Note: the PDK is modified. The flow below ran on IHP SG13G2 with a modified .lib file, in which the cells' delays, pin capacitances and power were randomly rescaled. The results are therefore not those of the original IHP SG13G2. The other PDK files (.lef, .gds, wire RC) are unchanged.

--- src/rtl/des_pkg.sv ---
// DES constants and pure helpers shared by the sequencer and the round datapath.
// Bit numbering: DES bit 1 is the MSB of every vector, so DES bit n of an
// N-bit vector lives at index N-n.
package des_pkg;

  typedef enum logic [1:0] {StIdle, StRound, StDone} state_e;

  localparam int unsigned IP_T [64] = '{
    58, 50, 42, 34, 26, 18, 10, 2, 60, 52, 44, 36, 28, 20, 12, 4,
    62, 54, 46, 38, 30, 22, 14, 6, 64, 56, 48, 40, 32, 24, 16, 8,
    57, 49, 41, 33, 25, 17, 9, 1, 59, 51, 43, 35, 27, 19, 11, 3,
    61, 53, 45, 37, 29, 21, 13, 5, 63, 55, 47, 39, 31, 23, 15, 7};

  localparam int unsigned FP_T [64] = '{
    40, 8, 48, 16, 56, 24, 64, 32, 39, 7, 47, 15, 55, 23, 63, 31,
    38, 6, 46, 14, 54, 22, 62, 30, 37, 5, 45, 13, 53, 21, 61, 29,
    36, 4, 44, 12, 52, 20, 60, 28, 35, 3, 43, 11, 51, 19, 59, 27,
    34, 2, 42, 10, 50, 18, 58, 26, 33, 1, 41, 9, 49, 17, 57, 25};

  localparam int unsigned PC1_T [56] = '{
    57, 49, 41, 33, 25, 17, 9, 1, 58, 50, 42, 34, 26, 18,
    10, 2, 59, 51, 43, 35, 27, 19, 11, 3, 60, 52, 44, 36,
    63, 55, 47, 39, 31, 23, 15, 7, 62, 54, 46, 38, 30, 22,
    14, 6, 61, 53, 45, 37, 29, 21, 13, 5, 28, 20, 12, 4};

  localparam int unsigned PC2_T [48] = '{
    14, 17, 11, 24, 1, 5, 3, 28, 15, 6, 21, 10,
    23, 19, 12, 4, 26, 8, 16, 7, 27, 20, 13, 2,
    41, 52, 31, 37, 47, 55, 30, 40, 51, 45, 33, 48,
    44, 49, 39, 56, 34, 53, 46, 42, 50, 36, 29, 32};

  localparam int unsigned E_T [48] = '{
    32, 1, 2, 3, 4, 5, 4, 5, 6, 7, 8, 9,
    8, 9, 10, 11, 12, 13, 12, 13, 14, 15, 16, 17,
    16, 17, 18, 19, 20, 21, 20, 21, 22, 23, 24, 25,
    24, 25, 26, 27, 28, 29, 28, 29, 30, 31, 32, 1};

  localparam int unsigned P_T [32] = '{
    16, 7, 20, 21, 29, 12, 28, 17, 1, 15, 23, 26, 5, 18, 31, 10,
    2, 8, 24, 14, 32, 27, 3, 9, 19, 13, 30, 6, 22, 11, 4, 25};

  // Each box is row-major: entry index = row*16 + col.
  localparam logic [3:0] SBOX [8][64] = '{
    '{14,4,13,1,2,15,11,8,3,10,6,12,5,9,0,7, 0,15,7,4,14,2,13,1,10,6,12,11,9,5,3,8,
      4,1,14,8,13,6,2,11,15,12,9,7,3,10,5,0, 15,12,8,2,4,9,1,7,5,11,3,14,10,0,6,13},
    '{15,1,8,14,6,11,3,4,9,7,2,13,12,0,5,10, 3,13,4,7,15,2,8,14,12,0,1,10,6,9,11,5,
      0,14,7,11,10,4,13,1,5,8,12,6,9,3,2,15, 13,8,10,1,3,15,4,2,11,6,7,12,0,5,14,9},
    '{10,0,9,14,6,3,15,5,1,13,12,7,11,4,2,8, 13,7,0,9,3,4,6,10,2,8,5,14,12,11,15,1,
      13,6,4,9,8,15,3,0,11,1,2,12,5,10,14,7, 1,10,13,0,6,9,8,7,4,15,14,3,11,5,2,12},
    '{7,13,14,3,0,6,9,10,1,2,8,5,11,12,4,15, 13,8,11,5,6,15,0,3,4,7,2,12,1,10,14,9,
      10,6,9,0,12,11,7,13,15,1,3,14,5,2,8,4, 3,15,0,6,10,1,13,8,9,4,5,11,12,7,2,14},
    '{2,12,4,1,7,10,11,6,8,5,3,15,13,0,14,9, 14,11,2,12,4,7,13,1,5,0,15,10,3,9,8,6,
      4,2,1,11,10,13,7,8,15,9,12,5,6,3,0,14, 11,8,12,7,1,14,2,13,6,15,0,9,10,4,5,3},
    '{12,1,10,15,9,2,6,8,0,13,3,4,14,7,5,11, 10,15,4,2,7,12,9,5,6,1,13,14,0,11,3,8,
      9,14,15,5,2,8,12,3,7,0,4,10,1,13,11,6, 4,3,2,12,9,5,15,10,11,14,1,7,6,0,8,13},
    '{4,11,2,14,15,0,8,13,3,12,9,7,5,10,6,1, 13,0,11,7,4,9,1,10,14,3,5,12,2,15,8,6,
      1,4,11,13,12,3,7,14,10,15,6,8,0,5,9,2, 6,11,13,8,1,4,10,7,9,5,0,15,14,2,3,12},
    '{13,2,8,4,6,15,11,1,10,9,3,14,5,0,12,7, 1,15,13,8,10,3,7,4,12,5,6,11,0,14,9,2,
      7,11,4,1,9,12,14,2,0,6,10,13,15,3,5,8, 2,1,14,7,4,10,8,13,15,12,9,0,3,5,6,11}};

  // SHIFT[1:16] = 1,1,2,2,2,2,2,2,1,2,2,2,2,2,2,1
  function automatic logic [1:0] shift_of(logic [4:0] rnd);
    case (rnd)
      5'd1, 5'd2, 5'd9, 5'd16: return 2'd1;
      default:                 return 2'd2;
    endcase
  endfunction

  function automatic logic [63:0] ip(logic [63:0] x);
    logic [63:0] res = '0;
    for (int i = 0; i < 64; i++) res[6'(63 - i)] = x[6'(64 - IP_T[i])];
    return res;
  endfunction

  function automatic logic [63:0] fp(logic [63:0] x);
    logic [63:0] res = '0;
    for (int i = 0; i < 64; i++) res[6'(63 - i)] = x[6'(64 - FP_T[i])];
    return res;
  endfunction

  function automatic logic [55:0] pc1(logic [63:0] x);
    logic [55:0] res = '0;
    for (int i = 0; i < 56; i++) res[6'(55 - i)] = x[6'(64 - PC1_T[i])];
    return res;
  endfunction

  function automatic logic [47:0] pc2(logic [55:0] x);
    logic [47:0] res = '0;
    for (int i = 0; i < 48; i++) res[6'(47 - i)] = x[6'(56 - PC2_T[i])];
    return res;
  endfunction

  function automatic logic [47:0] expand(logic [31:0] x);
    logic [47:0] res = '0;
    for (int i = 0; i < 48; i++) res[6'(47 - i)] = x[5'(32 - E_T[i])];
    return res;
  endfunction

  function automatic logic [31:0] perm_p(logic [31:0] x);
    logic [31:0] res = '0;
    for (int i = 0; i < 32; i++) res[5'(31 - i)] = x[5'(32 - P_T[i])];
    return res;
  endfunction

  function automatic logic [31:0] sbox_sub(logic [47:0] x);
    logic [31:0] res = '0;
    logic [5:0]  six;
    for (int j = 0; j < 8; j++) begin
      six = x[6'(47 - 6 * j) -: 6];
      // Row is outer bits, column the inner four.
      res[5'(31 - 4 * j) -: 4] = SBOX[3'(j)][{six[5], six[0], six[4:1]}];
    end
    return res;
  endfunction

  function automatic logic [27:0] rol28(logic [27:0] x, logic [1:0] n);
    case (n)
      2'd1:    return {x[26:0], x[27]};
      2'd2:    return {x[25:0], x[27:26]};
      default: return x;
    endcase
  endfunction

  function automatic logic [27:0] ror28(logic [27:0] x, logic [1:0] n);
    case (n)
      2'd1:    return {x[0], x[27:1]};
      2'd2:    return {x[1:0], x[27:2]};
      default: return x;
    endcase
  endfunction

endpackage

--- src/rtl/des_iter_sequencer_if.sv ---
// Host-side job input and result output handshake bundle.
interface des_iter_sequencer_if;
  logic        in_valid;
  logic        in_ready;
  logic        in_decrypt;
  logic [63:0] in_block;
  logic [63:0] in_key;
  logic        out_valid;
  logic        out_ready;
  logic [63:0] out_block;

  modport master (
    output in_valid, in_decrypt, in_block, in_key, out_ready,
    input  in_ready, out_valid, out_block
  );

  modport slave (
    input  in_valid, in_decrypt, in_block, in_key, out_ready,
    output in_ready, out_valid, out_block
  );
endinterface

--- src/rtl/des_round_f.sv ---
// DES f-function: expansion, subkey XOR, S-boxes, P permutation. Purely combinational.
module des_round_f
  import des_pkg::*;
(
  input  logic [31:0] r,
  input  logic [47:0] k,
  output logic [31:0] f
);

  assign f = perm_p(sbox_sub(expand(r) ^ k));

endmodule

--- src/rtl/des_iter_sequencer.sv ---
// Iterative DES: IP, 16 rounds over one shared f-function, on-the-fly key schedule, FP.
module des_iter_sequencer
  import des_pkg::*;
#(
  parameter int unsigned ROUNDS = 16,
  parameter int unsigned CNT_W  = 5
) (
  input  logic                  clk,
  input  logic                  rst,
  des_iter_sequencer_if.slave   bus,
  output logic                  busy,
  output logic [3:0]            round_idx
);

  state_e       state_q, state_d;
  logic [31:0]  l_q, l_d, r_q, r_d;
  logic [27:0]  c_q, c_d, d_q, d_d;
  logic [27:0]  c_rot, d_rot;
  logic [CNT_W-1:0] cnt_q, cnt_d;
  logic         mode_q, mode_d;
  logic [63:0]  out_block_q, out_block_d;
  logic [1:0]   amt;
  logic [47:0]  subkey;
  logic [31:0]  f;

  // Key schedule: decrypt round 1 reuses C0,D0 unrotated, later rounds rotate right.
  always_comb begin
    amt = shift_of(5'(cnt_q));
    if (mode_q) begin
      amt   = (cnt_q == CNT_W'(1)) ? 2'd0 : shift_of(5'(5'd18 - 5'(cnt_q)));
      c_rot = ror28(c_q, amt);
      d_rot = ror28(d_q, amt);
    end else begin
      c_rot = rol28(c_q, amt);
      d_rot = rol28(d_q, amt);
    end
    subkey = pc2({c_rot, d_rot});
  end

  des_round_f u_round_f (
    .r (r_q),
    .k (subkey),
    .f (f)
  );

  assign bus.out_block = out_block_q;

  // Next-state and handshake outputs.
  always_comb begin
    state_d       = state_q;
    l_d           = l_q;
    r_d           = r_q;
    c_d           = c_q;
    d_d           = d_q;
    cnt_d         = cnt_q;
    mode_d        = mode_q;
    out_block_d   = out_block_q;
    bus.in_ready  = 1'b0;
    bus.out_valid = 1'b0;
    busy          = 1'b0;
    round_idx     = '0;
    unique case (state_q)
      StIdle: begin
        bus.in_ready = 1'b1;
        if (bus.in_valid) begin
          {l_d, r_d} = ip(bus.in_block);
          {c_d, d_d} = pc1(bus.in_key);
          mode_d     = bus.in_decrypt;
          cnt_d      = CNT_W'(1);
          state_d    = StRound;
        end
      end
      StRound: begin
        busy      = 1'b1;
        round_idx = 4'(cnt_q - CNT_W'(1));
        c_d       = c_rot;
        d_d       = d_rot;
        l_d       = r_q;
        r_d       = l_q ^ f;
        if (cnt_q == CNT_W'(ROUNDS)) begin
          // Final swap folded in: FP({R16, L16}) with R16 = l_q ^ f, L16 = r_q.
          out_block_d = fp({l_q ^ f, r_q});
          state_d     = StDone;
        end else begin
          cnt_d = cnt_q + CNT_W'(1);
        end
      end
      StDone: begin
        busy          = 1'b1;
        bus.out_valid = 1'b1;
        if (bus.out_ready) state_d = StIdle;
      end
      default: state_d = StIdle;
    endcase
  end

  // State and datapath registers with synchronous reset.
  always_ff @(posedge clk) begin
    if (rst) begin
      state_q     <= StIdle;
      l_q         <= '0;
      r_q         <= '0;
      c_q         <= '0;
      d_q         <= '0;
      cnt_q       <= '0;
      mode_q      <= 1'b0;
      out_block_q <= '0;
    end else begin
      state_q     <= state_d;
      l_q         <= l_d;
      r_q         <= r_d;
      c_q         <= c_d;
      d_q         <= d_d;
      cnt_q       <= cnt_d;
      mode_q      <= mode_d;
      out_block_q <= out_block_d;
    end
  end

endmodule

--- src/flat_wrapper.sv ---
// flat-port wrapper written by rule: the top's interface ports become plain ports
module des_iter_sequencer_flat import des_pkg::*;
#(
  parameter int unsigned ROUNDS = 16,
  parameter int unsigned CNT_W  = 5
)
  (clk, rst, busy, round_idx, bus_in_valid, bus_in_decrypt, bus_in_block, bus_in_key, bus_out_ready, bus_in_ready, bus_out_valid, bus_out_block);
  des_iter_sequencer_if bus_i ();
  input  logic clk;
  input  logic rst;
  output logic busy;
  output logic [3:0] round_idx;
  input wire logic [$bits(bus_i.in_valid)-1:0] bus_in_valid;
  input wire logic [$bits(bus_i.in_decrypt)-1:0] bus_in_decrypt;
  input wire logic [$bits(bus_i.in_block)-1:0] bus_in_block;
  input wire logic [$bits(bus_i.in_key)-1:0] bus_in_key;
  input wire logic [$bits(bus_i.out_ready)-1:0] bus_out_ready;
  output wire logic [$bits(bus_i.in_ready)-1:0] bus_in_ready;
  output wire logic [$bits(bus_i.out_valid)-1:0] bus_out_valid;
  output wire logic [$bits(bus_i.out_block)-1:0] bus_out_block;
  assign bus_i.in_valid = bus_in_valid;
  assign bus_i.in_decrypt = bus_in_decrypt;
  assign bus_i.in_block = bus_in_block;
  assign bus_i.in_key = bus_in_key;
  assign bus_i.out_ready = bus_out_ready;
  assign bus_in_ready = bus_i.in_ready;
  assign bus_out_valid = bus_i.out_valid;
  assign bus_out_block = bus_i.out_block;
  des_iter_sequencer #(.ROUNDS(ROUNDS), .CNT_W(CNT_W)) u_core (.clk(clk), .rst(rst), .bus(bus_i), .busy(busy), .round_idx(round_idx));
endmodule
--- config.mk ---
export PLATFORM = ihp-sg13g2
export DESIGN_NAME = des_iter_sequencer_flat
export DESIGN_NICKNAME = d
export VERILOG_FILES = /design/src/rtl/des_pkg.sv /design/src/rtl/des_iter_sequencer_if.sv /design/src/rtl/des_round_f.sv /design/src/rtl/des_iter_sequencer.sv /design/src/flat_wrapper.sv
export SDC_FILE = /design/constraint.sdc
export NUM_CORES = 1
export LEC_CHECK = 0
export ABC_CLOCK_PERIOD_IN_PS = 2550
export BUFFER_PORTS_ARGS = -buffer_cell sg13g2_buf_2
export CAP_MARGIN = 20
export CORE_MARGIN = 17
export CORE_UTILIZATION = 62
export DETAILED_ROUTE_END_ITERATION = 12
export LIB_FILES = /design/modified/sg13g2_stdcell_typ_1p20V_25C.lib
export PLACE_DENSITY = 0.9
export SYNTH_ARGS = -nofsm -noshare
export SYNTH_HDL_FRONTEND = slang
export SYNTH_HIERARCHICAL = 1
export SYNTH_SLANG_ARGS = --single-unit
--- constraint.sdc ---
create_clock -name clk -period 2.55 [get_ports clk]
set_input_delay 0.51 -clock clk [delete_from_list [all_inputs] [get_ports clk]]
set_output_delay 0.51 -clock clk [all_outputs]
set_load 0.05 [all_outputs]
--- ihp-sg13g2_excerpts/config.mk ---
# From ihp-sg13g2/config.mk (excerpt)
# The design's config.mk overrides what is set with ?=.
export DONT_USE_CELLS += \
sg13g2_lgcp_1 \
sg13g2_sighold \
sg13g2_slgcp_1 \
sg13g2_dfrbp_2
export MIN_ROUTING_LAYER    ?= Metal2
export MAX_ROUTING_LAYER    ?= Metal5
--- ihp-sg13g2_excerpts/tech.lef ---
# From ihp-sg13g2/lef/sg13g2_tech.lef (excerpt)
LAYER Metal1
  TYPE ROUTING ;
  DIRECTION HORIZONTAL ;
  PITCH 0.42 ;
  WIDTH 0.16 ;
END Metal1
LAYER Metal2
  TYPE ROUTING ;
  DIRECTION VERTICAL ;
  PITCH 0.48 ;
  WIDTH 0.20 ;
END Metal2
LAYER Metal3
  TYPE ROUTING ;
  DIRECTION HORIZONTAL ;
  PITCH 0.42 ;
  WIDTH 0.20 ;
END Metal3
LAYER Metal4
  TYPE ROUTING ;
  DIRECTION VERTICAL ;
  PITCH 0.48 ;
  WIDTH 0.20 ;
END Metal4
LAYER Metal5
  TYPE ROUTING ;
  DIRECTION HORIZONTAL ;
  PITCH 0.42 ;
  WIDTH 0.20 ;
END Metal5
# From ihp-sg13g2/lef/sg13g2_stdcell.lef (excerpt)
SITE CoreSite
  CLASS CORE ;
  SIZE 0.48 BY 3.78 ;
END CoreSite
--- ihp-sg13g2_excerpts/setRC.tcl ---
# From ihp-sg13g2/setRC.tcl (excerpt)
# kohm/um and pF/um, for estimates until the routed wires are extracted.
set_layer_rc -layer Metal2 -resistance 2.53519E-03 -capacitance 1.69121E-04
set_layer_rc -layer Metal3 -resistance 1.54329E-03 -capacitance 1.82832E-04
set_layer_rc -layer Metal4 -resistance 6.31424E-04 -capacitance 1.66454E-04
set_layer_rc -layer Metal5 -resistance 6.84051E-04 -capacitance 8.57431E-05
set_wire_rc -signal -resistance 2.07259E-03 -capacitance 1.73072E-04
set_wire_rc -clock -resistance 2.48603E-03 -capacitance 1.44812E-04
--- ihp-sg13g2_excerpts/modified/cells.lib ---
/* modified .lib (not the original values) */
/* Excerpt of the modified library that the flow read. It holds, for a selection of cell families,
   the type with the most instances after synthesis of run 1. It also covers part of the worst setup
   path after layout of run 1. Delay tables are given for some arcs of that path, cut to the rows
   and columns near its slews and loads. Further tables are examples, with their first few index
   points only. Other cells, attributes and tables are omitted. */
/* /design/modified/sg13g2_stdcell_typ_1p20V_25C.lib (modified) */
library (sg13g2_stdcell_typ_1p20V_25C) {
  delay_model : table_lookup;
  capacitive_load_unit (1,pf);
  leakage_power_unit : "1pW";
  time_unit : "1ns";
  voltage_unit : "1V";
  input_threshold_pct_fall : 50;
  input_threshold_pct_rise : 50;
  nom_voltage : 1.2;
  output_threshold_pct_fall : 50;
  output_threshold_pct_rise : 50;
  slew_lower_threshold_pct_fall : 20;
  slew_lower_threshold_pct_rise : 20;
  slew_upper_threshold_pct_fall : 80;
  slew_upper_threshold_pct_rise : 80;
  power_lut_template (POWER_7x7ds1) {
    variable_1 : input_transition_time;
    variable_2 : total_output_net_capacitance;
  }
  lu_table_template (TIMING_DELAY_7x7ds1) {
    variable_1 : input_net_transition;
    variable_2 : total_output_net_capacitance;
  }
  power_lut_template (passive_POWER_7x1ds1) {
    variable_1 : input_transition_time;
  }
  cell (sg13g2_a22oi_1) {
    area : 10.8486;
    cell_leakage_power : 162.472;
    pin (Y) {
      direction : "output";
      function : "!((A1*A2)+(B1*B2))";
      max_capacitance : 0.3;
      timing () {
        related_pin : "A1";
        timing_sense : negative_unate;
        timing_type : combinational;
        cell_rise (TIMING_DELAY_7x7ds1) {
          index_1 ("0.0186, 0.0966, 0.174");
          index_2 ("0.001, 0.0234, 0.039");
          values ( \
            "0.0681349, 0.233793, 0.347434", \
            "0.103355, 0.275759, 0.389869", \
            "0.1243, 0.31069, 0.425821" \
          );
        }
      }
    }
    pin (A1) {
      direction : "input";
      capacitance : 0.00338293;
    }
    pin (A2) {
      direction : "input";
      capacitance : 0.0033743;
    }
    pin (B1) {
      direction : "input";
      capacitance : 0.00331128;
    }
    pin (B2) {
      direction : "input";
      capacitance : 0.00328678;
    }
  }
  cell (sg13g2_and2_1) {
    area : 9.072;
    cell_leakage_power : 123.849;
    pin (X) {
      direction : "output";
      function : "(A*B)";
      max_capacitance : 0.3;
      timing () {
        related_pin : "A";
        timing_sense : positive_unate;
        timing_type : combinational;
        cell_rise (TIMING_DELAY_7x7ds1) {
          index_1 ("0.0186, 0.0966, 0.174");
          index_2 ("0.001, 0.0234");
          values ( \
            "0.0855238, 0.174256", \
            "0.127048, 0.217036", \
            "0.154298, 0.245352" \
          );
        }
      }
    }
    pin (A) {
      direction : "input";
      capacitance : 0.00213575;
    }
    pin (B) {
      direction : "input";
      capacitance : 0.00213034;
    }
  }
  cell (sg13g2_buf_1) {
    area : 7.2576;
    cell_leakage_power : 75.0156;
    pin (X) {
      direction : "output";
      function : "A";
      max_capacitance : 0.3;
      timing () {
        related_pin : "A";
        timing_sense : positive_unate;
        timing_type : combinational;
        cell_rise (TIMING_DELAY_7x7ds1) {
          index_1 ("0.0186, 0.0966, 0.174");
          index_2 ("0.001, 0.0234, 0.039, 0.0648");
          values ( \
            "0.0457248, 0.10609, 0.14618, 0.212353", \
            "0.0763364, 0.13729, 0.177445, 0.243515", \
            "0.095485, 0.157117, 0.197196, 0.263377" \
          );
        }
      }
      internal_power () {
        related_pin : "A";
        rise_power (POWER_7x7ds1) {
          index_1 ("0.0186, 0.0966, 0.174");
          index_2 ("0.001, 0.0234");
          values ( \
            "0.00662873, 0.00710433", \
            "0.00631394, 0.00670377", \
            "0.00635801, 0.00664398" \
          );
        }
      }
    }
    pin (A) {
      direction : "input";
      capacitance : 0.00187861;
    }
  }
  cell (sg13g2_dfrbpq_1) {
    area : 48.9888;
    cell_leakage_power : 530.937;
    pin (Q) {
      direction : "output";
      function : "IQ";
      max_capacitance : 0.3;
      timing () {
        related_pin : "CLK";
        timing_sense : non_unate;
        timing_type : rising_edge;
        cell_rise (TIMING_DELAY_7x7ds1) {
          index_1 ("0.0186, 0.0966, 0.174");
          index_2 ("0.0234, 0.039");
          values ( \
            "0.186107, 0.222492", \
            "0.21815, 0.254633", \
            "0.23961, 0.276084" \
          );
        }
      }
    }
    pin (CLK) {
      direction : "input";
      capacitance : 0.0026312;
      internal_power () {
        rise_power (passive_POWER_7x1ds1) {
          index_1 ("0.0186, 0.0966, 0.174");
          values ( \
            "0.0107154, 0.0103407, 0.0103663" \
          );
        }
      }
    }
    pin (D) {
      direction : "input";
      capacitance : 0.00134864;
    }
    pin (RESET_B) {
      direction : "input";
      capacitance : 0.00483233;
    }
    ff (IQ,IQN) {
      clear : "RESET_B'";
      clocked_on : "CLK";
      next_state : "D";
    }
  }
  cell (sg13g2_inv_1) {
    area : 5.4432;
    cell_leakage_power : 35.9118;
    pin (Y) {
      direction : "output";
      function : "!(A)";
      max_capacitance : 0.3;
      timing () {
        related_pin : "A";
        timing_sense : negative_unate;
        timing_type : combinational;
        cell_rise (TIMING_DELAY_7x7ds1) {
          index_1 ("0.0186, 0.0966, 0.174");
          index_2 ("0.001, 0.0234");
          values ( \
            "0.0191252, 0.0789541", \
            "0.0370451, 0.118462", \
            "0.0459971, 0.149758" \
          );
        }
      }
    }
    pin (A) {
      direction : "input";
      capacitance : 0.00272408;
    }
  }
  cell (sg13g2_mux2_1) {
    area : 18.144;
    cell_leakage_power : 140.413;
    pin (X) {
      direction : "output";
      function : "(!S*A0)+(S*A1)";
      max_capacitance : 0.3;
      timing () {
        related_pin : "A0";
        timing_sense : positive_unate;
        timing_type : combinational;
        cell_rise (TIMING_DELAY_7x7ds1) {
          index_1 ("0.0186, 0.0966, 0.174");
          index_2 ("0.001, 0.0234, 0.039");
          values ( \
            "0.0769849, 0.1458, 0.189055", \
            "0.111591, 0.18073, 0.22408", \
            "0.13514, 0.20515, 0.248638" \
          );
        }
      }
    }
    pin (A0) {
      direction : "input";
      capacitance : 0.00269713;
    }
    pin (A1) {
      direction : "input";
      capacitance : 0.00279807;
    }
    pin (S) {
      direction : "input";
      capacitance : 0.0048988;
    }
  }
  cell (sg13g2_nand2_1) {
    area : 7.2576;
    cell_leakage_power : 90.1826;
    pin (Y) {
      direction : "output";
      function : "!(A*B)";
      max_capacitance : 0.3;
      timing () {
        related_pin : "A";
        timing_sense : negative_unate;
        timing_type : combinational;
        cell_rise (TIMING_DELAY_7x7ds1) {
          index_1 ("0.0186, 0.0966, 0.174");
          index_2 ("0.001, 0.0234");
          values ( \
            "0.0186288, 0.0712254", \
            "0.0358386, 0.106201", \
            "0.044427, 0.133913" \
          );
        }
      }
    }
    pin (A) {
      direction : "input";
      capacitance : 0.0024819;
    }
    pin (B) {
      direction : "input";
      capacitance : 0.00256118;
    }
  }
  cell (sg13g2_nor2_1) {
    area : 7.2576;
    cell_leakage_power : 90.3866;
    pin (Y) {
      direction : "output";
      function : "!(A+B)";
      max_capacitance : 0.3;
      internal_power () {
        related_pin : "B";
        rise_power (POWER_7x7ds1) {
          index_1 ("0.0186, 0.0966, 0.174");
          index_2 ("0.001, 0.0234");
          values ( \
            "0.00304878, 0.00361903", \
            "0.00293493, 0.00327331", \
            "0.00314524, 0.00324312" \
          );
        }
      }
    }
    pin (A) {
      direction : "input";
      capacitance : 0.00361841;
    }
    pin (B) {
      direction : "input";
      capacitance : 0.00347368;
    }
  }
  cell (sg13g2_nor2b_1) {
    area : 9.072;
    pin (Y) {
      direction : "output";
      function : "!(A+!B_N)";
      max_capacitance : 0.3;
      timing () {
        related_pin : "B_N";
        timing_sense : positive_unate;
        timing_type : combinational;
        cell_rise (TIMING_DELAY_7x7ds1) {
          index_1 ("0.0186, 0.0966, 0.174");
          index_2 ("0.001, 0.0234, 0.039");
          values ( \
            "0.0927389, 0.262127, 0.377962", \
            "0.136003, 0.305711, 0.421902", \
            "0.163816, 0.333757, 0.449906" \
          );
        }
      }
    }
    pin (A) {
      direction : "input";
      capacitance : 0.00347894;
    }
    pin (B_N) {
      direction : "input";
      capacitance : 0.00269646;
    }
  }
  cell (sg13g2_o21ai_1) {
    area : 9.072;
    cell_leakage_power : 89.9144;
    pin (Y) {
      direction : "output";
      function : "!((A1+A2)*B1)";
      max_capacitance : 0.3;
      timing () {
        related_pin : "A1";
        timing_sense : negative_unate;
        timing_type : combinational;
        cell_rise (TIMING_DELAY_7x7ds1) {
          index_1 ("0.0186, 0.0966, 0.174");
          index_2 ("0.001, 0.0234, 0.039");
          values ( \
            "0.0554784, 0.18561, 0.274717", \
            "0.0791391, 0.212507, 0.301848", \
            "0.0945237, 0.235525, 0.325193" \
          );
        }
      }
    }
    pin (A1) {
      direction : "input";
      capacitance : 0.00394471;
    }
    pin (A2) {
      direction : "input";
      capacitance : 0.0039085;
    }
    pin (B1) {
      direction : "input";
      capacitance : 0.00375527;
    }
  }
  cell (sg13g2_or2_1) {
    area : 9.072;
    cell_leakage_power : 85.0223;
    pin (X) {
      direction : "output";
      function : "(A+B)";
      max_capacitance : 0.3;
      timing () {
        related_pin : "A";
        timing_sense : positive_unate;
        timing_type : combinational;
        cell_rise (TIMING_DELAY_7x7ds1) {
          index_1 ("0.174, 0.3294, 0.6408");
          index_2 ("0.001, 0.0234, 0.039");
          values ( \
            "0.122197, 0.192259, 0.237441", \
            "0.158276, 0.230309, 0.275385", \
            "0.206686, 0.286647, 0.331147" \
          );
        }
      }
    }
    pin (A) {
      direction : "input";
      capacitance : 0.002765;
    }
    pin (B) {
      direction : "input";
      capacitance : 0.00257277;
    }
  }
  cell (sg13g2_tielo) {
    area : 7.2576;
    cell_leakage_power : 33.5518;
    pin (L_LO) {
      direction : "output";
      function : "0";
    }
  }
  cell (sg13g2_xnor2_1) {
    area : 14.5152;
    cell_leakage_power : 161.657;
    pin (Y) {
      direction : "output";
      function : "!(A^B)";
      max_capacitance : 0.3;
      timing () {
        related_pin : "A";
        timing_sense : non_unate;
        timing_type : combinational;
        cell_rise (TIMING_DELAY_7x7ds1) {
          index_1 ("0.0186, 0.0966");
          index_2 ("0.001, 0.0234, 0.039");
          values ( \
            "0.0723468, 0.247932, 0.367542", \
            "0.108977, 0.290715, 0.410809" \
          );
        }
      }
    }
    pin (A) {
      direction : "input";
      capacitance : 0.00466609;
    }
    pin (B) {
      direction : "input";
      capacitance : 0.0042233;
    }
  }
}
# results with the modified .lib
After elaboration in Yosys (flattened, before gate mapping) --
Memories as Yosys holds them, arrays and structs flattened. Index checks and enable logic that the tools add are counted.
Operators by class: add/sub/neg operators 3, multipliers 0, divide/modulo/power cells 0, magnitude comparators 4, eq/ne operators 20, shift operators 0, mux-type cells 32, bitwise operators 6, reductions and logical operators 11
Operators with widths (count):
- $pmux 28 s2 | 3
- $pmux 32 s2 | 2
- $mux 32 | 2
- $mux 28 | 2
- $xor 32x14->32 | 1
- $ge 7x7->1 const B | 4
- $not 6->7 | 4
- $xor 24x24->24 | 1
- $mux 2 | 9
- $mux 3 | 4
- $mux 4 | 3
- $eq 5x1->1 const B | 2
- $eq 5x2->1 const B | 2
- $eq 5x4->1 const B | 2
- $eq 5x5->1 const B | 2
- $mux 5 | 2
- $pmux 5 s2 | 1
- $reduce_or 4->1 | 2
- $eq 2x1->1 const B | 3
- $eq 2x2->1 const B | 3
- $ne 2x2->1 const B | 3
- $pmux 2 s3 | 1
- $reduce_and 2->1 | 3
- $reduce_and 3->1 | 2
- other kinds (11) | 13
Storage, ports and cells: flip-flop bits (word level) 132, latch bits 0, RAM bits 0, ROM bits 1024, input port bits 133, output and inout port bits 71, word-level logic and storage cells 88, memories 4
Memories:
- (no name shown) | depth 64, bits a word 4, read ports 1, clocked after memory_dff 0, wr ports 0, RTL line des_pkg.sv:111 | res[5'(31 - 4 * j) -: 4] = SBOX[3'(j)][{six[5], six[0], six[4:1]}];
- (no name shown) | depth 64, bits a word 4, read ports 1, clocked after memory_dff 0, wr ports 0, RTL line des_pkg.sv:111
- (no name shown) | depth 64, bits a word 4, read ports 1, clocked after memory_dff 0, wr ports 0, RTL line des_pkg.sv:111
- (no name shown) | depth 64, bits a word 4, read ports 1, clocked after memory_dff 0, wr ports 0, RTL line des_pkg.sv:111

Logic depth before layout (Yosys ltp) --
Gate-level depths: netlist of run 1.
depth after elaboration 16, gate-level depth with buffers 9, depth with buffers taken out 6

By module --
The synthesis of run 1 kept the hierarchy.
By module, submodules not included:
- des_iter_sequencer | times used 1, cells an instance 1292, area an instance 18537.8 µm², sequential area each 7838.2 µm²
- des_round_f | times used 1, cells an instance 33, area an instance 239.5 µm², sequential area each 0.0 µm²

Worst setup path before layout of run 1 --
OpenSTA, ideal clock, no wires.
path kind reg-to-output, start point reg u_core.state_q[1], end point out busy, arrival 1317 ps, data required time 2040 ps, slack 723 ps, stages on the path, launching flop included 6, path buffers 2, cell sequence dfrbpq_1 -> buf_1 -> buf_1 -> inv_1 -> nor2_1 -> or2_1
Between the ends: longest elaborated chain between the ends 3, elaborated cells on any way between the ends 4, classes of those cells eq/ne: 2; mux: 1; reduce/logical: 1
Ends and longest elaborated chain:
- start: declaration | RTL line des_iter_sequencer.sv:15 | state_e state_q, state_d;
- start signal: assignment | RTL line des_iter_sequencer.sv:100 | state_q <= StIdle;
- start signal: assignment | RTL line des_iter_sequencer.sv:109 | state_q <= state_d;
- $eq 2x1->1 / $eq 2x2->1 (equally long branches) | RTL line des_iter_sequencer.sv:62 | unique case (state_q)
- $reduce_or 2->1 (no source line) *
- $mux 1 * | RTL line des_iter_sequencer.sv:62
- end: declaration | RTL line flat_wrapper.sv:11 | output logic busy;
Every way passes the cells marked *; elsewhere a longest branch is shown, timed or not.

Worst setup path in the final report of run 1 --
start point reg u_core.state_q[0], end point out busy
Same word-level chain as after synthesis.

Cells and area after synthesis of run 1, for the excerpt's cell types --
Instances and area:
- buf_1 | count 213, area 1545.9 µm²
- nor2_1 | count 164, area 1190.2 µm²
- dfrbpq_1 | count 160, area 7838.2 µm²
- o21ai_1 | count 122, area 1106.8 µm²
- nand2_1 | count 112, area 812.9 µm²
- a22oi_1 | count 95, area 1030.6 µm²
- mux2_1 | count 45, area 816.5 µm²
- inv_1 | count 39, area 212.3 µm²
- nor2b_1 | count 32, area 290.3 µm²
- xnor2_1 | count 19, area 275.8 µm²
- and2_1 | count 9, area 81.6 µm²
- or2_1 | count 3, area 27.2 µm²
- tielo | count 2, area 14.5 µm²
- other types (20) | count 310, area 3534.5 µm²
- total | count 1325, area 18777.3 µm²

Worst setup path after layout of run 1, arc by arc --
Extracted parasitics: loads include the wires, and delays are computed at the effective capacitance, not at the whole load.
Launch: path kind reg-to-output, clock arrival at the launching flip-flop 0.2857 ns
Arcs:
- dfrbpq_1 | pins CLK->Q, transitions rise->rise, wire delay to the input 0.0000 ns, input transition 0.0288 ns, load capacitance 0.0249 pF, arc delay 0.1936 ns
- buf_1 | pins A->X, transitions rise->rise, wire delay to the input 0.0004 ns, input transition 0.0899 ns, load capacitance 0.0205 pF, arc delay 0.1266 ns
- nor2b_1 | pins B_N->Y, transitions rise->rise, wire delay to the input 0.0001 ns, input transition 0.0840 ns, load capacitance 0.0072 pF, arc delay 0.1756 ns
- buf_1 | pins A->X, transitions rise->rise, wire delay to the input 0.0000 ns, input transition 0.1084 ns, load capacitance 0.0508 pF, arc delay 0.2095 ns
- or2_1 | pins A->X, transitions rise->rise, wire delay to the input 0.0005 ns, input transition 0.1944 ns, load capacitance 0.0027 pF, arc delay 0.1324 ns
- buf_2 | pins A->X, transitions rise->rise, wire delay to the input 0.0000 ns, input transition 0.0294 ns, load capacitance 0.0526 pF, arc delay 0.1280 ns
At the end point: arrival 1.2531 ns, data required time 2.0400 ns, slack 0.7869 ns

# results with the modified .lib
==> results of run 1 <==
## state kept, by name, indices dropped and copies added (netlist names)
register / flops
u_core/l_q: 16
u_core/r_q: 16
u_core/cnt_q: 5
u_core/state_q: 2
u_core/bus.out_block: 32
## per-layer routing
layer	vias up	part of all wire	track usage
Metal5	-	0	0
Metal4	0	0.053	0.00342
Metal3	128	0.41	0.135
Metal2	1339	0.54	0.255
Metal1	1565	-	-
## stage by stage
step / utilization / total power, W / area, um2
floorplan: - / 0.00172 / 7490
global placement: 0.735 / 0.00174 / 7460
detailed placement: 0.735 / 0.00174 / 7460
CTS: 0.779 / 0.00258 / 7900
global route: 0.779 / 0.00266 / 7900
finish: 0.779 / 0.00258 / 7900
## worst max-delay path, cell delays in order, from the launching register on
cell and delay [ns]:
dfrbpq_1 0.19, buf_1 0.13, nor2b_1 0.18, buf_1 0.21, or2_1 0.13, buf_2 0.13
## cell type report
cell class | count | area share
Tie cell | 119 | 0.109
Clock inverter | 9 | 0.00620
Multi-Input combinational cell | 258 | 0.290
Sequential cell | 71 | 0.440
Clock buffer | 17 | 0.0496
Inverter | 4 | 0.00276
Timing Repair Buffer | 96 | 0.102
## where the power goes
part | switching, W | total (W) | internal, W
sequential | 0.0000192 | 0.00152 | 0.00150
combinational | 0.000154 | 0.000215 | 0.0000604
clock | 0.000286 | 0.000845 | 0.000559
## path summary, 6_finish.rpt
path	start	endpoint	slack (ns)	cells after the start
setup / recovery	u_core/state_q[0]	busy	0.79	5
hold / removal	u_core/bus.out_block[13]	u_core/bus.out_block[13]	0.27	2
setup reg to reg	u_core/state_q[0]	u_core/bus.out_block[18]	0.89	8
hold reg to reg	u_core/bus.out_block[13]	u_core/bus.out_block[13]	0.27	2
## cell usage in the layout, fill, tap and decap left out
cell type,count
or3_1,1
tiehi,71
nor2_2,1
xor2_1,16
dfrbpq_1,71
o21ai_1,18
buf_2,58
or2_1,1
nor2b_2,2
buf_1,38
nor2b_1,3
nand2b_1,5
nor3_1,51
xnor2_1,3
buf_4,1
a22oi_1,18
inv_1,13
and2_1,1
a21oi_1,21
nand2_1,36
nor2_1,77
tielo,48
nand3_1,1
nand4_1,1
buf_8,16
a21o_1,2
==> out/results.tsv, run 1 <==
metric	value	unit
seqCellArea	0.00348	mm2
ctsRootBufferMaster	buf_4	
fin_skew	0.00379	ns
core	0.0101	mm2
drtAntennaViolNets	0	
report.final.slew_viol_count	0	
grt-ovfl-total	0	
area_delta_synth_final	18.8	%
ios	204	
irDropWorstVdd	3.71	mV
vias	3032	
die_y	138	um
die_area	0.0189	mm2
worstSetupEndpointType	output pin	
worstPathArrival	1.25	ns
cts_setup_buffers	0	
routed_via_density	5.28	
routed-wl-metal4	667	um
routabilityCongestion	0.547	
pre_cts_slack	0.809	ns
final_cell_count_no_fill	574	
port_buffers	58	
finalSetupTns	0	ns
grt_pass1_wl	20100	um
diodes	0	
avgSynthCellArea	14.9	um2
wl_metal2	6790	um
drc	0	
hold_viol	0	
holdBufCountCts	0	
power_per_cell_area	327	mW/mm2
firstDrtPassIters	4	
violations	max-fanout violations	
drt-initial-drc-count	281	
syn_area	0.00665	mm2
cp_max_fo	8	
dp_hpwl	9780	um
wl_metal3	5210	um
yosysWarnings	9	
grt_max_degree	17	
cts_buffer_depth	2	
rsz0062_at_grt	no	
critPathLaunchType	flip-flop	
start_util	0.656	
tap_cells	0	
critPathRequiredTime	2.04	ns
relSlewSlack	0.785	
grt_pass1_vias	3060	
ctsResizeCount	0	
drive_above_1_share	0.136	
n_fill_cell	424	
status	finished, violations left	
multi_input_area	0.00229	mm2
h-tree-depth	4	
worst_slew_pin_slew	0.539	ns
synth_cells	445	
numCtsBuffers	17	
wl	12700	um
drv_fanout	1	
holdWs	0.266	ns
cap_violations	0	
hp-class	flip-flop to flip-flop	
row_count	26	
clock.fmax	567	MHz
tritoncts	built	
finalSetupViolCount	0	
p_leak	138	nW
insertion_delay	0.29	ns
grtUsageTotal	0.0945	
nets	700	
period_needed	1.76	ns
crit_type	flip-flop to output pin	
dieWidth	138	um
drt-wirelength-per-cell	22.1	um
antenna_found_initial	0	
place_inst	548	
fin_ws	0.787	ns
path_clk_slew	0.03	ns
cts_sinks	71	
post-route-period-util	0.691	
Note: power is estimated with default switching activity, not from simulation.
==> inputs of run 2 (changes only) <==
ABC_AREA = 1   (was not set)
ABC_CLOCK_PERIOD_IN_PS = 1800   (was 2550)
PLACE_DENSITY = 0.89   (was 0.9)
clock period = 1.8 ns   (was 2.55 ns; I/O delays follow)
# results with the modified .lib
==> out/results.tsv, run 2 <==
metric	value	unit
status	finished, violations left	
violations	max-fanout violations	
die_y	142	um
critPathLaunchType	flip-flop	
fin_skew	0.00258	ns
grt_pass1_vias	3261	
drv_fanout	1	
cp_slowest_stage_delay	0.15	ns
port_buffers	58	
tap_cells	0	
seqCellArea	0.00348	mm2
die_area	0.0203	mm2
drive_above_1_share	0.138	
crit_slowest_cell	dfrbpq_1	
finalSetupViolCount	0	
cts_buffer_depth	2	
hp-class	primary input to flip-flop	
wl	12700	um
drt-wirelength-per-cell	18.6	um
area_delta_synth_final	17.0	%
drt-initial-drc-count	263	
grtUsageTotal	0.0878	
nets	809	
period_needed	1.49	ns
power_per_cell_area	432	mW/mm2
numCtsBuffers	17	
routed_via_density	4.86	
postPlaceCellArea	0.00809	mm2
rsz0062_at_grt	no	
ctsRootBufferMaster	buf_4	
row_count	28	
critPathRequiredTime	1.44	ns
yosysWarnings	9	
hold_viol	0	
layout_commonest_cell	inv_1	
finalSetupTns	0	ns
crit_type	flip-flop to output pin	
cp_max_fo	8	
cap_violations	0	
grt_max_degree	17	
core	0.0114	mm2
h-tree-depth	4	
firstDrtPassIters	5	
tritoncts	built	
relSlewSlack	0.915	
drc	0	
synth_cells	539	
layout_common_cells	inv_1 (121), nand2_1 (84), dfrbpq_1 (71), tiehi (71), o21ai_1 (64)	
holdBufCountCts	0	
routabilityCongestion	0.487	
path_clk_slew	0.03	ns
cts_sinks	71	
antenna_found_initial	0	
worstPathArrival	1.13	ns
vias	3316	
worstSetupEndpointType	output pin	
drtAntennaViolNets	0	
diodes	0	
grt-ovfl-total	0	
dp_hpwl	10100	um
multi_input_area	0.00226	mm2
p_leak	161	nW
utilization	0.746	
r2r_slack	0.45	ns
post-route-period-util	0.827	
worst_slew_pin_slew	0.214	ns
final_cell_area	0.00853	mm2
dieWidth	142	um
irDropWorstVdd	5.29	mV
n_fill_cell	513	
insertion_delay	0.28	ns
cts_setup_buffers	0	
grt_pass1_wl	19900	um
cp_cell_sequence	inv_2, nand2_2, buf_2, inv_2, buf_1, nand2_1, inv_1, buf_2	
ios	204	
syn_area	0.00729	mm2
avgSynthCellArea	13.5	um2
report.final.slew_viol_count	0	
cp_num_buf_inv	6	
start_util	0.638	
largest_reg_flops	32	
clock.fmax	672	MHz
path_delay_family	buffers and inverters	
ctsResizeCount	0	
-- run 2: stage by stage --
stage | setup WS [ns] | total power [W] | std cells | hold slack (ns)
floorplan | 0.628 | 0.00245 | 655 | 0.252
global placement | 0.494 | 0.00247 | 657 | 0.258
detailed placement | 0.445 | 0.00248 | 657 | 0.263
CTS | 0.291 | 0.00370 | 683 | 0.233
global route | 0.197 | 0.00381 | 683 | 0.221
finish | 0.312 | 0.00368 | 683 | 0.249
-- run 2: worst paths after layout --
kind / endpoint / start / cells past startpoint
setup / recovery: round_idx[1] / u_core/state_q[1] / 8
hold / removal: u_core/r_q[5] / rst / 2
setup reg to reg: u_core/r_q[23] / u_core/state_q[1] / 10
hold reg to reg: u_core/bus.out_block[18] / u_core/bus.out_block[18] / 2
-- run 2: area by class of cell --
type	count	area share
sequential	71	0.408
clock inverter	9	0.00574
timing repair buffer	92	0.0909
tie	119	0.101
inverter	123	0.0834
clock buffer	17	0.0460
multi-input combinational	252	0.265
-- run 2: power breakdown --
| part | switching (W) | internal, W |
|---|---|---|
| registers | 0.0000182 | 0.00213 |
| clock network | 0.000410 | 0.000792 |
| logic | 0.000243 | 0.0000876 |
| total | 0.000672 | 0.00301 |
-- run 2: layer usage --
metal	up-vias	routed length, um	global-route usage
Metal5	-	0	0
Metal4	0	610	0.00321
Metal3	102	5610	0.133
Metal2	1440	6470	0.226
Metal1	1774	-	-
==> inputs of run 3 (changes only) <==
ABC_CLOCK_PERIOD_IN_PS = 1450   (was 1800)
clock period = 1.45 ns   (was 1.8 ns; I/O delays follow)
# results with the modified .lib
==> out/results.tsv, run 3 (same netlist as run 2, synthesis figures left out) <==
metric	value	unit
status	finished, violations left	
violations	max-fanout violations	
wl_metal2	6590	um
p_int	0.00374	W
ctsResizeCount	0	
worstPathArrival	1.02	ns
grt_pass1_wl	19900	um
hp-class	primary input to flip-flop	
holdWs	0.177	ns
row_count	28	
drc	0	
crit_type	flip-flop to output pin	
drive_above_1_share	0.140	
relSlewSlack	0.916	
antenna_found_initial	0	
r2r_slack	0.29	ns
routed-wl-metal4	312	um
wl	12400	um
routabilityCongestion	0.486	
irDropWorstVdd	6.10	mV
routed_via_density	4.63	
post-route-period-util	0.906	
finalSetupTns	0	ns
port_buffers	58	
seqPwrFrac	0.585	
fin_skew	0.00470	ns
p_switching	0.000818	W
h-tree-depth	4	
core	0.0114	mm2
layout_common_cells	inv_1 (121), nand2_1 (84), dfrbpq_1 (71), tiehi (71), o21ai_1 (64)	
vias	3174	
wl_metal3	5510	um
clock.fmax	762	MHz
grt_pass1_vias	3315	
ios	204	
area_delta_synth_final	17.3	%
combPwrFrac	0.090	
clkPwrFrac	0.325	
path_clk_slew	0.03	ns
ctsRootBufferMaster	buf_4	
die_area	0.0203	mm2
dieWidth	142	um
cap_violations	0	
power	0.00455	W
drtAntennaViolNets	0	
die_y	142	um
worst_slew_pin_slew	0.210	ns
start_util	0.638	
numCtsBuffers	17	
finalSetupViolCount	0	
grt_max_degree	17	
grt-ovfl-total	0	
insertion_delay	0.28	ns
switching_share	0.180	
tap_cells	0	
drt-initial-drc-count	241	
holdBufCountCts	0	
power_per_cell_area	532	mW/mm2
report.final.slew_viol_count	0	
cts_sinks	71	
postPlaceCellArea	0.00811	mm2
p_leak	159	nW
critPathLaunchType	flip-flop	
nets	812	
cts_setup_buffers	0	
grtUsageTotal	0.0875	
rsz0062_at_grt	no	
critPathRequiredTime	1.16	ns
drt-wirelength-per-cell	18.1	um
cp_max_fo	8	
hold_viol	0	
worstSetupEndpointType	output pin	
drv_fanout	1	
n_fill_cell	536	
layout_commonest_cell	inv_1	
cts_buffer_depth	2	
tritoncts	built	
diodes	0	
largest_reg_flops	32	
dp_hpwl	10000	um
firstDrtPassIters	4	
period_needed	1.31	ns
final_cell_area	0.00855	mm2
==> run 3: cell types whose count changed in the layout (fill, tap and decap cells not counted), sizes merged <==
| cell | change |
|---|---|
| buf | +3 |
==> run 3: routing by layer <==
metal,vias to the layer above,part of all wire,GRT usage
Metal5,-,0,0
Metal4,0,0.025,0
Metal3,67,0.44,0.137
Metal2,1333,0.53,0.223
Metal1,1774,-,-
==> run 3: worst paths after layout <==
check             cells after the start                startpoint                        to
setup / recovery                      7         u_core/state_q[1]              round_idx[1]
hold / removal                        2                       rst            u_core/r_q[21]
setup reg to reg                     12           u_core/cnt_q[0]  u_core/bus.out_block[12]
hold reg to reg                       2  u_core/bus.out_block[20]  u_core/bus.out_block[20]
==> run 3: critical path, stage by stage, from the launching register on <==
cell,delay (ns)
dfrbpq_1,0.16
inv_2,0.04
nand2_2,0.11
inv_2,0.07
buf_1,0.15
nand2_1,0.06
inv_1,0.03
buf_2,0.13
==> run 3: power groups by stage <==
stage	registers [W]	logic, W	clock network [W]
finish	0.00267	0.000410	0.00148
global route	0.00267	0.000455	0.00159
CTS	0.00266	0.000400	0.00151
detailed placement	0.00269	0.000398	0
global placement	0.00268	0.000388	0
floorplan	0.00268	0.000364	0
==> run 3: metrics by stage <==
step            util  setup WS [ns]  instances
6_report       0.748          0.137        686
5_1_grt        0.748         0.0373        686
4_1_cts        0.748          0.132        686
3_5_place_dp   0.710          0.241        660
3_3_place_gp   0.710          0.259        660
2_1_floorplan      -          0.348        655
==> run 3: layout make-up <==
| type | count | area [um2] | share of cell area |
|---|---|---|---|
| Multi-Input combinational cell | 252 | 2260 | 0.264 |
| Clock buffer | 17 | 392 | 0.0458 |
| Timing Repair Buffer | 95 | 800 | 0.0936 |
| Inverter | 123 | 711 | 0.0832 |
| Clock inverter | 9 | 49.0 | 0.00573 |
| Tie cell | 119 | 864 | 0.101 |
| Sequential cell | 71 | 3480 | 0.407 |
